==> config.mk <==
export PLATFORM = ihp-sg13g2
export DESIGN_NAME = note_decoder
export DESIGN_NICKNAME = d
export VERILOG_FILES = /design/src/rtl/note_decoder_pkg.sv /design/src/rtl/note_decoder_tone_period_meter.sv /design/src/rtl/note_decoder.sv
export SDC_FILE = /design/constraint.sdc
export NUM_CORES = 1
export LEC_CHECK = 0
export BUFFER_PORTS_ARGS = -buffer_cell sg13g2_buf_2
export CAP_MARGIN = 20
export CORE_UTILIZATION = 40
export DETAILED_ROUTE_END_ITERATION = 8
export HOLD_SLACK_MARGIN = 0.15
export SYNTH_ARGS = -nofsm -noshare
export SYNTH_HDL_FRONTEND = slang
export SYNTH_HIERARCHICAL = 1
export SYNTH_SLANG_ARGS = --single-unit
==> constraint.sdc <==
create_clock -name clk -period 4.4 [get_ports clk]
set_input_delay 0.22 -clock clk [delete_from_list [all_inputs] [get_ports clk]]
set_output_delay 0.22 -clock clk [all_outputs]
set_load 0.1 [all_outputs]
==> src/rtl/note_decoder_pkg.sv <==
// Shared constants, note period table and bin-bound helpers for the note decoder.
// Bins are contiguous; each lower bound is the floor midpoint to the next shorter note.
package note_decoder_pkg;

    localparam int unsigned CNT_W     = 19;
    localparam int unsigned NUM_NOTES = 16;

    // Full square-wave period of each note in 100 MHz clk cycles, A3 (code 0) .. B5 (code F)
    localparam int unsigned NOTE_PERIOD [NUM_NOTES] = '{
        454546, 404956, 382226, 340524, 303370, 286344, 255106, 227272,
        202476, 191114, 170262, 151686, 143174, 127552, 113636, 101238
    };

    localparam int unsigned HI_TOP    = 479_341;
    localparam int unsigned LO_BOTTOM = 95_039;

    typedef enum logic [0:0] {
        StIdle,
        StArmed
    } state_e;

    function automatic int unsigned note_lo(logic [3:0] k);
        if (k == 4'd15) begin
            return LO_BOTTOM;
        end
        return (NOTE_PERIOD[k] + NOTE_PERIOD[k + 4'd1]) / 2;
    endfunction

    function automatic int unsigned note_hi(logic [3:0] k);
        if (k == 4'd0) begin
            return HI_TOP;
        end
        return note_lo(k - 4'd1);
    endfunction

endpackage

==> src/rtl/note_decoder_tone_period_meter.sv <==
// Synchronises the audio line, strobes on each rising edge and counts clk cycles
// since the last strobe, saturating at the silence timeout.
module note_decoder_tone_period_meter
    import note_decoder_pkg::*;
#(
    parameter int unsigned TIMEOUT_CYCLES = 500_000
) (
    input  logic             clk_i,
    input  logic             reset_i,
    input  logic             audio_i,
    output logic             strobe_o,
    output logic [CNT_W-1:0] cnt_o,
    output logic             timeout_o
);

    localparam logic [CNT_W-1:0] CntMax = CNT_W'(TIMEOUT_CYCLES);

    logic [1:0]       sync_q;
    logic             prev_q;
    logic [CNT_W-1:0] cnt_q, cnt_d;

    always_ff @(posedge clk_i) begin
        if (reset_i) begin
            sync_q <= '0;
            prev_q <= 1'b0;
            cnt_q  <= '0;
        end else begin
            sync_q <= {sync_q[0], audio_i};
            prev_q <= sync_q[1];
            cnt_q  <= cnt_d;
        end
    end

    always_comb begin
        strobe_o = sync_q[1] & ~prev_q;
        if (strobe_o) begin
            cnt_d = CNT_W'(1);
        end else if (cnt_q == CntMax) begin
            cnt_d = cnt_q;
        end else begin
            cnt_d = cnt_q + CNT_W'(1);
        end
    end

    assign cnt_o     = cnt_q;
    assign timeout_o = (cnt_q == CntMax);

endmodule

==> src/rtl/note_decoder.sv <==
// Decodes the period of a live square wave into a 4-bit note code with a stability filter.
// SCALE_SHIFT divides every period bound by 2**SCALE_SHIFT; 0 gives the 100 MHz tables.
module note_decoder
    import note_decoder_pkg::*;
#(
    parameter int unsigned STABLE_COUNT   = 3,
    parameter int unsigned TIMEOUT_CYCLES = 500_000,
    parameter int unsigned SCALE_SHIFT    = 0
) (
    input  logic             clk,
    input  logic             reset,
    input  logic             audio_in,
    output logic [3:0]       hex,
    output logic             valid,
    output logic             note_change,
    output logic [CNT_W-1:0] period
);

    localparam int unsigned      StabW   = $clog2(STABLE_COUNT + 1);
    localparam logic [StabW-1:0] StabMax = StabW'(STABLE_COUNT);

    logic             strobe;
    logic             timeout;
    logic [CNT_W-1:0] cnt;

    note_decoder_tone_period_meter #(
        .TIMEOUT_CYCLES(TIMEOUT_CYCLES)
    ) u_meter (
        .clk_i    (clk),
        .reset_i  (reset),
        .audio_i  (audio_in),
        .strobe_o (strobe),
        .cnt_o    (cnt),
        .timeout_o(timeout)
    );

    state_e           state_q, state_d;
    logic [CNT_W-1:0] period_q, period_d;
    logic             pend_q, pend_d;
    logic [3:0]       cand_q, cand_d;
    logic [StabW-1:0] stab_q, stab_d;
    logic [3:0]       hex_q, hex_d;
    logic             valid_q, valid_d;
    logic             chg_q, chg_d;

    logic [NUM_NOTES-1:0] bin_hit;
    logic                 bin_any;
    logic [3:0]           bin;

    for (genvar g = 0; g < NUM_NOTES; g++) begin : g_bin
        localparam logic [CNT_W-1:0] Lo = CNT_W'(note_lo(4'(g)) >> SCALE_SHIFT);
        localparam logic [CNT_W-1:0] Hi = CNT_W'(note_hi(4'(g)) >> SCALE_SHIFT);
        assign bin_hit[g] = (period_q >= Lo) && (period_q < Hi);
    end

    // Bins never overlap, so at most one bit of bin_hit is set.
    always_comb begin
        bin_any = |bin_hit;
        bin     = '0;
        for (int k = 0; k < NUM_NOTES; k++) begin
            if (bin_hit[k]) begin
                bin = 4'(k);
            end
        end
    end

    always_ff @(posedge clk) begin
        if (reset) begin
            state_q  <= StIdle;
            period_q <= '0;
            pend_q   <= 1'b0;
            cand_q   <= '0;
            stab_q   <= '0;
            hex_q    <= '0;
            valid_q  <= 1'b0;
            chg_q    <= 1'b0;
        end else begin
            state_q  <= state_d;
            period_q <= period_d;
            pend_q   <= pend_d;
            cand_q   <= cand_d;
            stab_q   <= stab_d;
            hex_q    <= hex_d;
            valid_q  <= valid_d;
            chg_q    <= chg_d;
        end
    end

    always_comb begin
        state_d  = state_q;
        period_d = period_q;
        pend_d   = 1'b0;
        cand_d   = cand_q;
        stab_d   = stab_q;
        hex_d    = hex_q;
        valid_d  = valid_q;
        chg_d    = 1'b0;

        case (state_q)
            StIdle: begin
                if (strobe) begin
                    state_d = StArmed;
                end
            end
            StArmed: begin
                if (strobe) begin
                    period_d = cnt;
                    pend_d   = 1'b1;
                end else if (timeout) begin
                    state_d = StIdle;
                    valid_d = 1'b0;
                    stab_d  = '0;
                end
            end
            default: state_d = StIdle;
        endcase

        // Classification of the period latched on the previous cycle.
        if (pend_q) begin
            if (!bin_any) begin
                stab_d = '0;
            end else if (bin == cand_q) begin
                stab_d = (stab_q == StabMax) ? stab_q : stab_q + StabW'(1);
            end else begin
                cand_d = bin;
                stab_d = StabW'(1);
            end
            if (bin_any && (stab_d == StabMax)) begin
                hex_d   = cand_d;
                valid_d = 1'b1;
                chg_d   = !valid_q || (hex_q != cand_d);
            end
        end
    end

    assign hex         = hex_q;
    assign valid       = valid_q;
    assign note_change = chg_q;
    assign period      = period_q;

endmodule
**Yosys cells after proc, flatten, opt, wreduce, memory -nomap -nowiden**

Index checks and enable logic that the tools add are counted.

- Equal/unequal tests: 7
- Magnitude comparators: 32
- Bitwise operators: 5
- $mul: 0
- Add/sub/neg operators: 2
- Divide/modulo/power cells: 0
- Reduce and logical (&&, ||, !) cells: 28
- Mux-type cells: 37
- Shifts and indexed selects: 0

Operators by type and width:

| kind | number |
|---|---|
| $ge A19 B18 Y1 const B | 7 |
| $lt A19 B18 Y1 const B | 7 |
| $lt A19 B19 Y1 const B | 7 |
| $ge A19 B19 Y1 const B | 6 |
| $mux W4 | 17 |
| $ge A19 B17 Y1 const B | 3 |
| $lt A19 B17 Y1 const B | 2 |
| $add A19 B1 Y19 const B | 1 |
| $eq A19 B19 Y1 const B | 1 |
| $logic_and A1 B1 Y1 | 17 |
| $mux W2 | 8 |
| $reduce_or A16 Y1 | 1 |
| $mux W1 | 11 |
| $eq A2 B2 Y1 const B | 2 |
| $eq A4 B4 Y1 | 1 |
| $ne A4 B4 Y1 | 1 |
| $not A1 Y1 | 4 |
| $reduce_and A2 Y1 | 2 |
| $reduce_bool A2 Y1 | 2 |
| $reduce_or A2 Y1 | 2 |
| $reduce_and A3 Y1 | 1 |
| $reduce_or A3 Y1 | 1 |
| $add A2 B1 Y2 const B | 1 |
| $ne A2 B1 Y1 const B | 1 |
| 5 further kinds | 5 |

- Bits in writable memories: 0
- Memory bits (read-only): 0
- Memories kept: 0
- Output and inout bits: 25
- Latch bits: 0
- Logic and storage cells: 123
- Bits in registers: 55

**Depth between registers and ports, before layout**

Gate-level depths: netlist of the first run.

- Depth in word-level cells: 25
- Mapped depth: 12

**By module**

Netlist of the first run, hierarchy kept.

Modules (own cells, without submodules):

| module | cells an instance | instances | seq. area each (µm²) | area an instance (µm²) |
|---|---|---|---|---|
| note_decoder | 374 | 1 | 1616.6 | 5020.2 |
| note_decoder_tone_period_meter | 114 | 1 | 1077.8 | 1981.3 |

**Least setup slack after synthesis of the first run**

Ideal clock, no wire load.

- Path kind: reg-to-reg
- Start point: register period_q[14] (netlist: period[14])
- End point: register hex_q[0] (netlist: hex[0])
- Library setup time: 118 ps
- Stages on the path, launching flop included: 12
- Arrival: 2017 ps
- Path slack: 2265 ps
- Period minus slack after synthesis: 2135 ps
- Path through: dfrbpq_1 buf_4 nand4_1 a221oi_1 or4_1 mux2_1 or4_1 xnor2_1 nand3b_1 or3_1 buf_4 mux2_1

- Longest elaborated chain between the ends: 24
- Elaborated cells between the ends (all ways): 74
- Classes of those cells: order compare: 32; eq/ne: 2; mux: 21; reduce/logical: 19

RTL lines:

| what | line | RTL |
|---|---|---|
| start: declaration | note_decoder.sv:38 | `logic [CNT_W-1:0] period_q, period_d;` |
| start signal: assignment | note_decoder.sv:79 | `period_q <= period_d;` |
| $ge A19 B19 Y1 / $lt A19 B19 Y1 (equally long branches) | note_decoder.sv:53 | `assign bin_hit[g] = (period_q >= Lo) && (period_q < Hi);` |
| $logic_and A1 B1 Y1 | note_decoder.sv:53 |  |
| $mux W1 | note_decoder.sv:61 | `if (bin_hit[k]) begin` |
| $mux W4 (14 in series) | note_decoder.sv:61 |  |
| $eq A4 B4 Y1 | note_decoder.sv:122 | `end else if (bin == cand_q) begin` |
| $mux W2 | note_decoder.sv:122 |  |
| $mux W2 | note_decoder.sv:120 | `if (!bin_any) begin` |
| $mux W2 | note_decoder.sv:119 | `if (pend_q) begin` |
| $eq A2 B2 Y1 | note_decoder.sv:128 | `if (bin_any && (stab_d == StabMax)) begin` |
| $logic_and A1 B1 Y1 | note_decoder.sv:128 |  |
| $reduce_and A2 Y1 (no source line) | -- |  |
| end signal: assignment | note_decoder.sv:74 | `hex_q <= '0;` |
| end signal: assignment | note_decoder.sv:83 | `hex_q <= hex_d;` |
| end: declaration | note_decoder.sv:42 | `logic [3:0] hex_q, hex_d;` |

Parallel ways exist; a longest one is shown, timed or not. The select of a mux whose other input is x is not followed.
A chain may end at the register's enable or synchronous reset.

**Worst setup path after layout of the first run**

- Start point: register period_q[14] (netlist: period[14])
- End point: register hex_q[3] (netlist: hex[3])

The elaborated chain is that of the path after synthesis.

==> metrics.md, run 1 <==
| Metric | Value |
|---|---|
| Status | `finished, final reports clean` |
| Initial Utilization | `0.413` |
| Synth cell count leaders | `nand2_1, dfrbpq_1, a21oi_1, nor2_1, o21ai_1` |
| Layout cell share with drive strength beyond 1 | `0.0852` |
| Global route total overflow | `0` |
| Synthesized area | `0.00700 mm2` |
| Flop pwr share | `0.770` |
| Fin cells | `587` |
| Hold Path Class | `reg2reg` |
| Drc violations | `0` |
| Compound-Gate Fraction of Synth Area | `0.149` |
| Slew Viols, Final | `0` |
| Skew final | `2.54 ps` |
| Chip height | `167 um` |
| Post-DR wirelength/cell | `23.9 um` |
| Clock buffer count from CTS | `9` |
| # IOs | `28` |
| Crit path launch | `period[14]$_SDFFE_PP0P_` |
| Synthesized flop and latch total | `55` |
| WP data arrival | `2410 ps` |
| Worst Reg2Reg Path Length in Cells | `11` |
| Post-synthesis simple-gate area fraction | `0.343` |
| CTS tree | `built` |
| Fin Setup TNS | `0 ps` |
| FILL cells | `1077` |
| Area leader, netlist | `dfrbpq_1` |
| Global-route wire length before repair | `22.7 mm` |
| Clk Latency, worst-skew pair | `230 ps` |
| Post-synth top area share | `0.385` |
| Post-synthesis xor/xnor area fraction | `0.0270` |
| Final Cycle Share | `0.520` |
| Fmax achieved | `437 MHz` |
| Area delta synth->final | `9.85%` |
| Gpl congestion | `0.495` |
| Longest Clk Path Bufs | `2` |
| Crit path kind | `reg2reg` |
| Most frequent cell after synthesis | `nand2_1` |
| Max-fanout violation count | `0` |
| Final antenna-violating net count | `0` |
| Netlist cell types | `37` |
| Post-layout min period | `2290 ps` |
| Worst Setup EP | `hex[3]$_SDFFE_PP0P_` |
| Synth Instances | `488` |
| Switch share | `0.140` |
| Slew margin rel. | `0.849` |
| Top cells by area, synth | `dfrbpq_1, nand2_1, a21oi_1, nor2_1, nand4_1` |
| Gr usage total | `0.0688` |
| Final net count | `591` |
| Largest family of logic cells by synthesized area | `simple AND/OR/NAND/NOR gates` |
| Total Wirelength | `14.0 mm` |
| Power density cells | `115 mW/mm2` |
| Worst-path fanout max | `8` |
| # diodes | `0` |
| Tap cells | `0` |
| Die area | `0.0280 mm2` |
| Fraction of power consumed by combinational cells | `0.023` |
| Finished Core Util | `0.453` |
| Crit. End Element | `register` |
| Initial drt markers | `296` |
| H-tree depth | `3` |
| Unrepaired setup endpoints after global routing | `false` |
| Top_reg_cell synth | `dfrbpq_1` |
| Worst Path Required | `4520 ps` |
| Final Hold Fails | `0` |
| Finish-stage setup viols | `0` |
| Max-Cap Viols | `0` |
| DP Wirelength | `11.1 mm` |
| Number of global-route vias before repair | `3594` |
| Psw | `0.000124 W` |
| Critical path launch point type | `register` |
| VDD IR-drop max | `1.47 mV` |
| YS warnings | `4` |
| Internal power | `0.000760 W` |
| Vias | `3753` |
| R2R Path End | `hex[3]$_SDFFE_PP0P_` |
| Clock Power Share | `0.206` |
| Chip Width | `167 um` |
| Drt first pass iters | `4` |
| Number of cell rows | `34` |
| I/O Buffers | `27` |
| Vias per Instance | `6.39` |
| CTS resizes | `0` |
| Clk sinks | `55` |
| Dpl cells | `575` |
| Final non-filler cell area | `0.00769 mm2` |
| Post-synthesis mux area share | `0.0233` |
| Tightest Pin Transition | `378 ps` |
| Pleak | `598 nW` |
| Reg-to-reg startpoint | `period[14]$_SDFFE_PP0P_` |
| Largest net degree at the start of global routing | `9` |
| Initial antenna violation count | `0` |
| Sequential area share after synthesis | `0.385` |
| CTS root buffer | `buf_4` |
| Reg clk slew, reported paths | `50 ps` |
| Core ar. | `0.0170 mm2` |
| R2R setup slack | `2110 ps` |
| Synthesized area per cell | `14.3 um2` |
| Placement Cell Area | `0.00752 mm2` |
[cell usage in the layout, fill, tap and decap left out, types with 15 or more instances in the layout]
cell type  netlist  final
a21oi_1         48     48
and2_1          15     15
buf_1           10     36
buf_2           10     27
dfrbpq_1        55     55
inv_1           21     22
nand2_1         68     68
nand3_1         22     22
nand4_1         21     21
nor2_1          48     48
nor4_1          15     15
o21ai_1         24     24
tiehi            2     55
[final cells by class]
cell class	count	area (um2)	share of cell area
Sequential cell	55	2690	0.350
Timing Repair Buffer	65	539	0.0701
Tie cell	55	399	0.0519
Clock inverter	1	5.44	0.000708
Clock buffer	9	131	0.0170
Inverter	22	122	0.0158
Multi-Input combinational cell	380	3800	0.494
[metrics by stage]
step                total power, W  hold WS [ps]  setup WS, ps
finish                    0.000884           267          2110
global route              0.000913           271          1950
CTS                       0.000893           269          2130
detailed placement        0.000710           254          2170
global placement          0.000710           251          2260
floorplan                 0.000705           243          2260
[state kept, by name (all words and copies together) (netlist names)]
| register | cells |
|---|---|
| pend_q | 1 |
| u_meter/sync_q | 2 |
| note_change | 1 |
| state_q | 1 |
| valid | 1 |
| period | 19 |
| stab_q | 2 |
| cand_q | 4 |
| hex | 4 |
| u_meter/cnt_o | 19 |
| u_meter/prev_q | 1 |
[worst max-delay path, cell delays in order (launching register included)]
cell      delay, ps
dfrbpq_1        270
buf_1           170
buf_1           200
nand4_1         150
a221oi_1        120
or4_1           150
mux2_1          200
or4_1           250
xnor2_1          90
nand3b_1        170
or3_1           260
mux2_1          170
[layer usage]
metal	track usage	wire length (um)	vias up
Metal4	0	687	4
Metal5	0	21	-
Metal3	0.0970	5750	138
Metal2	0.189	7560	1701
Metal1	-	-	1910
[worst min-delay path by stage]
stage,slack (ps),endpoint,start,cells past startpoint
detailed placement,250,u_meter/sync_q[1]$_SDFF_PP0_,u_meter/sync_q[0]$_SDFF_PP0_,1
floorplan,240,u_meter/sync_q[1]$_SDFF_PP0_,u_meter/sync_q[0]$_SDFF_PP0_,1
CTS,270,u_meter/sync_q[1]$_SDFF_PP0_,u_meter/sync_q[0]$_SDFF_PP0_,1
finish,270,u_meter/sync_q[1]$_SDFF_PP0_,u_meter/sync_q[0]$_SDFF_PP0_,1
global route,270,u_meter/sync_q[1]$_SDFF_PP0_,u_meter/sync_q[0]$_SDFF_PP0_,1
global placement,250,u_meter/sync_q[1]$_SDFF_PP0_,u_meter/sync_q[0]$_SDFF_PP0_,1
[repair_timing]
item	in CTS	in global routing
hold buffers	2	0
setup buffers	0	0
hold endpoints to repair	3	0
[power by group through the flow]
stage                     Clock, W  Sequential, W  Combinational (W)
final                     0.000182       0.000681          0.0000208
after detailed placement         0       0.000691          0.0000189
after global placement           0       0.000691          0.0000185
after global routing      0.000210       0.000680          0.0000239
after CTS                 0.000192       0.000680          0.0000200
after floorplan                  0       0.000691          0.0000143
[kinds of logic after synthesis]
| kind of cell | after synthesis |
|---|---|
| buf+inv | 51 |
| other cells | 2 |
| flops | 55 |
| xor+xnor | 13 |
| mux | 9 |
| compound gates | 102 |
| simple gates | 256 |
(Power assumes the default switching activity.)
==> run 2: changes to the inputs <==
- ABC_AREA: unset -> 1
- clock period: 4.4 -> 2.2 ns (I/O delays scaled with it)
==> metrics.md, run 2 <==
| Metric | Value |
|---|---|
| Status | `finished, final reports clean (unchanged)` |
| Synth Instances | `555 (was 488)` |
| Metal4 WL | `485 um (was 687 um)` |
| Placement Cell Area | `0.00762 mm2 (was 0.00752 mm2)` |
| Hold_sp | `u_meter/sync_q[0]$_SDFF_PP0_ (unchanged)` |
| Wl on Metal2 | `6.84 mm (was 7.56 mm)` |
| Global route total overflow | `0 (unchanged)` |
| Top Family by Delay on Critical Path | `simple AND/OR/NAND/NOR gates (unchanged)` |
| Power density cells | `236 mW/mm2 (was 115 mW/mm2)` |
| WHS Path Cells | `1 (unchanged)` |
| Slowest stage delay, CP | `280 ps (was 270 ps)` |
| Hold Path Sink | `u_meter/sync_q[1]$_SDFF_PP0_ (unchanged)` |
| H-tree depth | `3 (unchanged)` |
| Critical path launch point type | `register (unchanged)` |
| Final Cycle Share | `0.873 (was 0.520)` |
| Crit path kind | `reg2reg (unchanged)` |
| Clk Latency, worst-skew pair | `230 ps (about the same)` |
| Gr usage total | `0.0647 (was 0.0688)` |
| Final non-filler cell area | `0.00781 mm2 (was 0.00769 mm2)` |
| Max-Cap Viols | `0 (unchanged)` |
| CTS root buffer | `buf_4 (unchanged)` |
| Worst Reg2Reg Path Length in Cells | `16 (was 11)` |
| # IOs | `28 (unchanged)` |
| Sequential area share after synthesis | `0.386 (was 0.385)` |
| Drt first pass iters | `5 (was 4)` |
| Register Area | `0.00269 mm2 (unchanged)` |
| DR top layer | `Metal4 (was Metal5)` |
| Layout cell share with drive strength beyond 1 | `0.175 (was 0.0852)` |
| Slew Viols, Final | `0 (unchanged)` |
| Number of global-route vias before repair | `3625 (was 3594)` |
| CP Cell Sequence | `inv_1 > nor2_1 > inv_1 > nor2_2 > nand2_1 > nand2b_1 > nor2b_2 > nor3_1 > nand3_1 > nand2_1 > nand2_1 > nor2_2 > nand3_1 > buf_4 > nand2b_1 > nor2b_1 (was buf_1 > buf_1 > nand4_1 > a221oi_1 > or4_1 > mux2_1 > or4_1 > xnor2_1 > nand3b_1 > or3_1 > mux2_1)` |
| # diodes | `0 (unchanged)` |
| Clk sinks | `55 (unchanged)` |
| Global-route wire length before repair | `21.3 mm (was 22.7 mm)` |
| Reg-to-reg startpoint | `period[12]$_SDFFE_PP0P_ (was period[14]$_SDFFE_PP0P_)` |
| Final antenna-violating net count | `0 (unchanged)` |
| WP data arrival | `2020 ps (was 2410 ps)` |
| Vias | `3616 (was 3753)` |
| Initial drt markers | `216 (was 296)` |
| Post-DR wirelength/cell | `19.7 um (was 23.9 um)` |
| Fin Setup TNS | `0 ps (unchanged)` |
| Post-synth top area share | `0.386 (was 0.385)` |
| Crit path depth | `16 (was 11)` |
| Initial Utilization | `0.413 (about the same)` |
| I/O Buffers | `27 (unchanged)` |
| Unrepaired setup endpoints after global routing | `false (unchanged)` |
| VDD IR-drop max | `1.81 mV (was 1.47 mV)` |
| Final Hold Fails | `0 (unchanged)` |
| Slew margin rel. | `0.866 (was 0.849)` |
| FILL cells | `1086 (was 1077)` |
| Tap cells | `0 (unchanged)` |
| Crit. End Element | `register (unchanged)` |
| CTS tree | `built (unchanged)` |
| Metal3 wire len | `5.58 mm (was 5.75 mm)` |
| Slowest cell on crit path | `dfrbpq_1 (unchanged)` |
| Tightest Pin Transition | `336 ps (was 378 ps)` |
| R2R Path End | `hex[1]$_SDFFE_PP0P_ (was hex[3]$_SDFFE_PP0P_)` |
| Finish-stage setup viols | `0 (unchanged)` |
| CP bufs+invs | `3 (was 2)` |
| Top cells by area, synth | `dfrbpq_1, nand2_1, nor2_1, a21oi_1, o21ai_1 (was dfrbpq_1, nand2_1, a21oi_1, nor2_1, nand4_1)` |
| Power Total | `0.00184 W (was 0.000884 W)` |
| Longest Clk Path Bufs | `2 (unchanged)` |
| Chip height | `167 um (about the same)` |
| Cell mode on critical path | `nand2_1` |
| Most frequent cell after synthesis | `nand2_1 (unchanged)` |
| Core ar. | `0.0169 mm2 (was 0.0170 mm2)` |
| Reg clk slew, reported paths | `50 ps (about the same)` |
| Largest net degree at the start of global routing | `9 (unchanged)` |
| Total Wirelength | `12.9 mm (was 14.0 mm)` |
| Drc violations | `0 (unchanged)` |
| Post-layout min period | `1920 ps (was 2290 ps)` |
| Synth cell count leaders | `nand2_1, nor2_1, dfrbpq_1, inv_1, a21oi_1 (was nand2_1, dfrbpq_1, a21oi_1, nor2_1, o21ai_1)` |
| Area delta synth->final | `11.7% (was 9.85%)` |
| Area leader, netlist | `dfrbpq_1 (unchanged)` |
| Worst Path Required | `2300 ps (was 4520 ps)` |
| Final net count | `660 (was 591)` |
| Fmax achieved | `521 MHz (was 437 MHz)` |
| Max-fanout violation count | `0 (unchanged)` |
| Synthesized flop and latch total | `55 (unchanged)` |
| Skew final | `7.15 ps (was 2.54 ps)` |
| YS warnings | `4 (unchanged)` |
| Leading cell type in the layout, fill and taps excluded | `nand2_1 (unchanged)` |
| Chip Width | `167 um (about the same)` |
| Synthesized area | `0.00699 mm2 (was 0.00700 mm2)` |
| Netlist cell types | `29 (was 37)` |
| Number of cell rows | `34 (unchanged)` |
| Commonest non-fill, non-tap cells in the layout | `nand2_1, nor2_1, dfrbpq_1, tiehi, inv_1 (was nand2_1, dfrbpq_1, tiehi)` |
| Top_reg_cell synth | `dfrbpq_1 (unchanged)` |
| Gpl congestion | `0.460 (was 0.495)` |
| Pleak | `591 nW (was 598 nW)` |
| Hold Path Class | `reg2reg (unchanged)` |
| Clock buffer count from CTS | `9 (unchanged)` |
| DP Wirelength | `10.7 mm (was 11.1 mm)` |
| Synthesized area per cell | `12.6 um2 (was 14.3 um2)` |
| R2R setup slack | `280 ps (was 2110 ps)` |
| Multi-input logic area | `0.00375 mm2 (was 0.00380 mm2)` |
| Initial antenna violation count | `0 (unchanged)` |
| Vias per Instance | `5.51 (was 6.39)` |
| Die area | `0.0280 mm2 (about the same)` |
| Worst-path fanout max | `7 (was 8)` |
run 2: cell families after synthesis:
logic type             after synthesis  synth area share
other                                2           0.00208
flip-flops                          55             0.386
AO/OA/AOI/OAI                       75            0.0981
buffers and inverters               72            0.0753
AND/OR/NAND/NOR                    347             0.431
XOR/XNOR                             4           0.00831
run 2: layout make-up:
| type | instances | area share |
|---|---|---|
| clock inverters | 1 | 0.000697 |
| flip-flops and latches | 55 | 0.345 |
| tie cells | 55 | 0.0511 |
| repair buffers | 48 | 0.0542 |
| multi-input cells | 426 | 0.481 |
| clock buffers | 9 | 0.0167 |
| inverters | 62 | 0.0511 |
run 2: what timing repair did:
action / 4_1_cts / 5_1_grt
endpoints found under the setup margin: 0 / 5
setup buffers: 0 / 1
hold buffers: 2 / 0
endpoints found under the hold margin: 2 / 0
gates resized for setup: 0 / 0
run 2: stage by stage:
step | setup slack [ps] | std cells | hold WS, ps | util
floorplan | 161 | 608 | 163 | -
global placement | 259 | 643 | 237 | 0.451
detailed placement | 211 | 643 | 244 | 0.451
CTS | 179 | 655 | 265 | 0.461
global route | 8.39 | 656 | 274 | 0.462
finish | 279 | 656 | 261 | 0.462
run 2: report_power, final:
| part | internal [W] | switching (W) |
|---|---|---|
| Clock | 0.000152 | 0.000203 |
| Combinational | 0.0000332 | 0.0000814 |
| Sequential | 0.00136 | 0.00000983 |
| Total | 0.00155 | 0.000294 |
run 2: routing by layer:
layer	global-route usage	vias to the layer above
Metal5	0	-
Metal4	0.000652	0
Metal3	0.0961	74
Metal2	0.171	1584
Metal1	-	1958
run 2: how the worst max path moves through the flow:
stage,start,slack [ps],to
floorplan,period[14]$_SDFFE_PP0P_,160,note_change$_SDFF_PP0_
global placement,period[5]$_SDFFE_PP0P_,260,note_change$_SDFF_PP0_
detailed placement,period[7]$_SDFFE_PP0P_,210,hex[1]$_SDFFE_PP0P_
CTS,period[7]$_SDFFE_PP0P_,180,hex[1]$_SDFFE_PP0P_
global route,period[5]$_SDFFE_PP0P_,8,hex[1]$_SDFFE_PP0P_
finish,period[12]$_SDFFE_PP0P_,280,hex[1]$_SDFFE_PP0P_
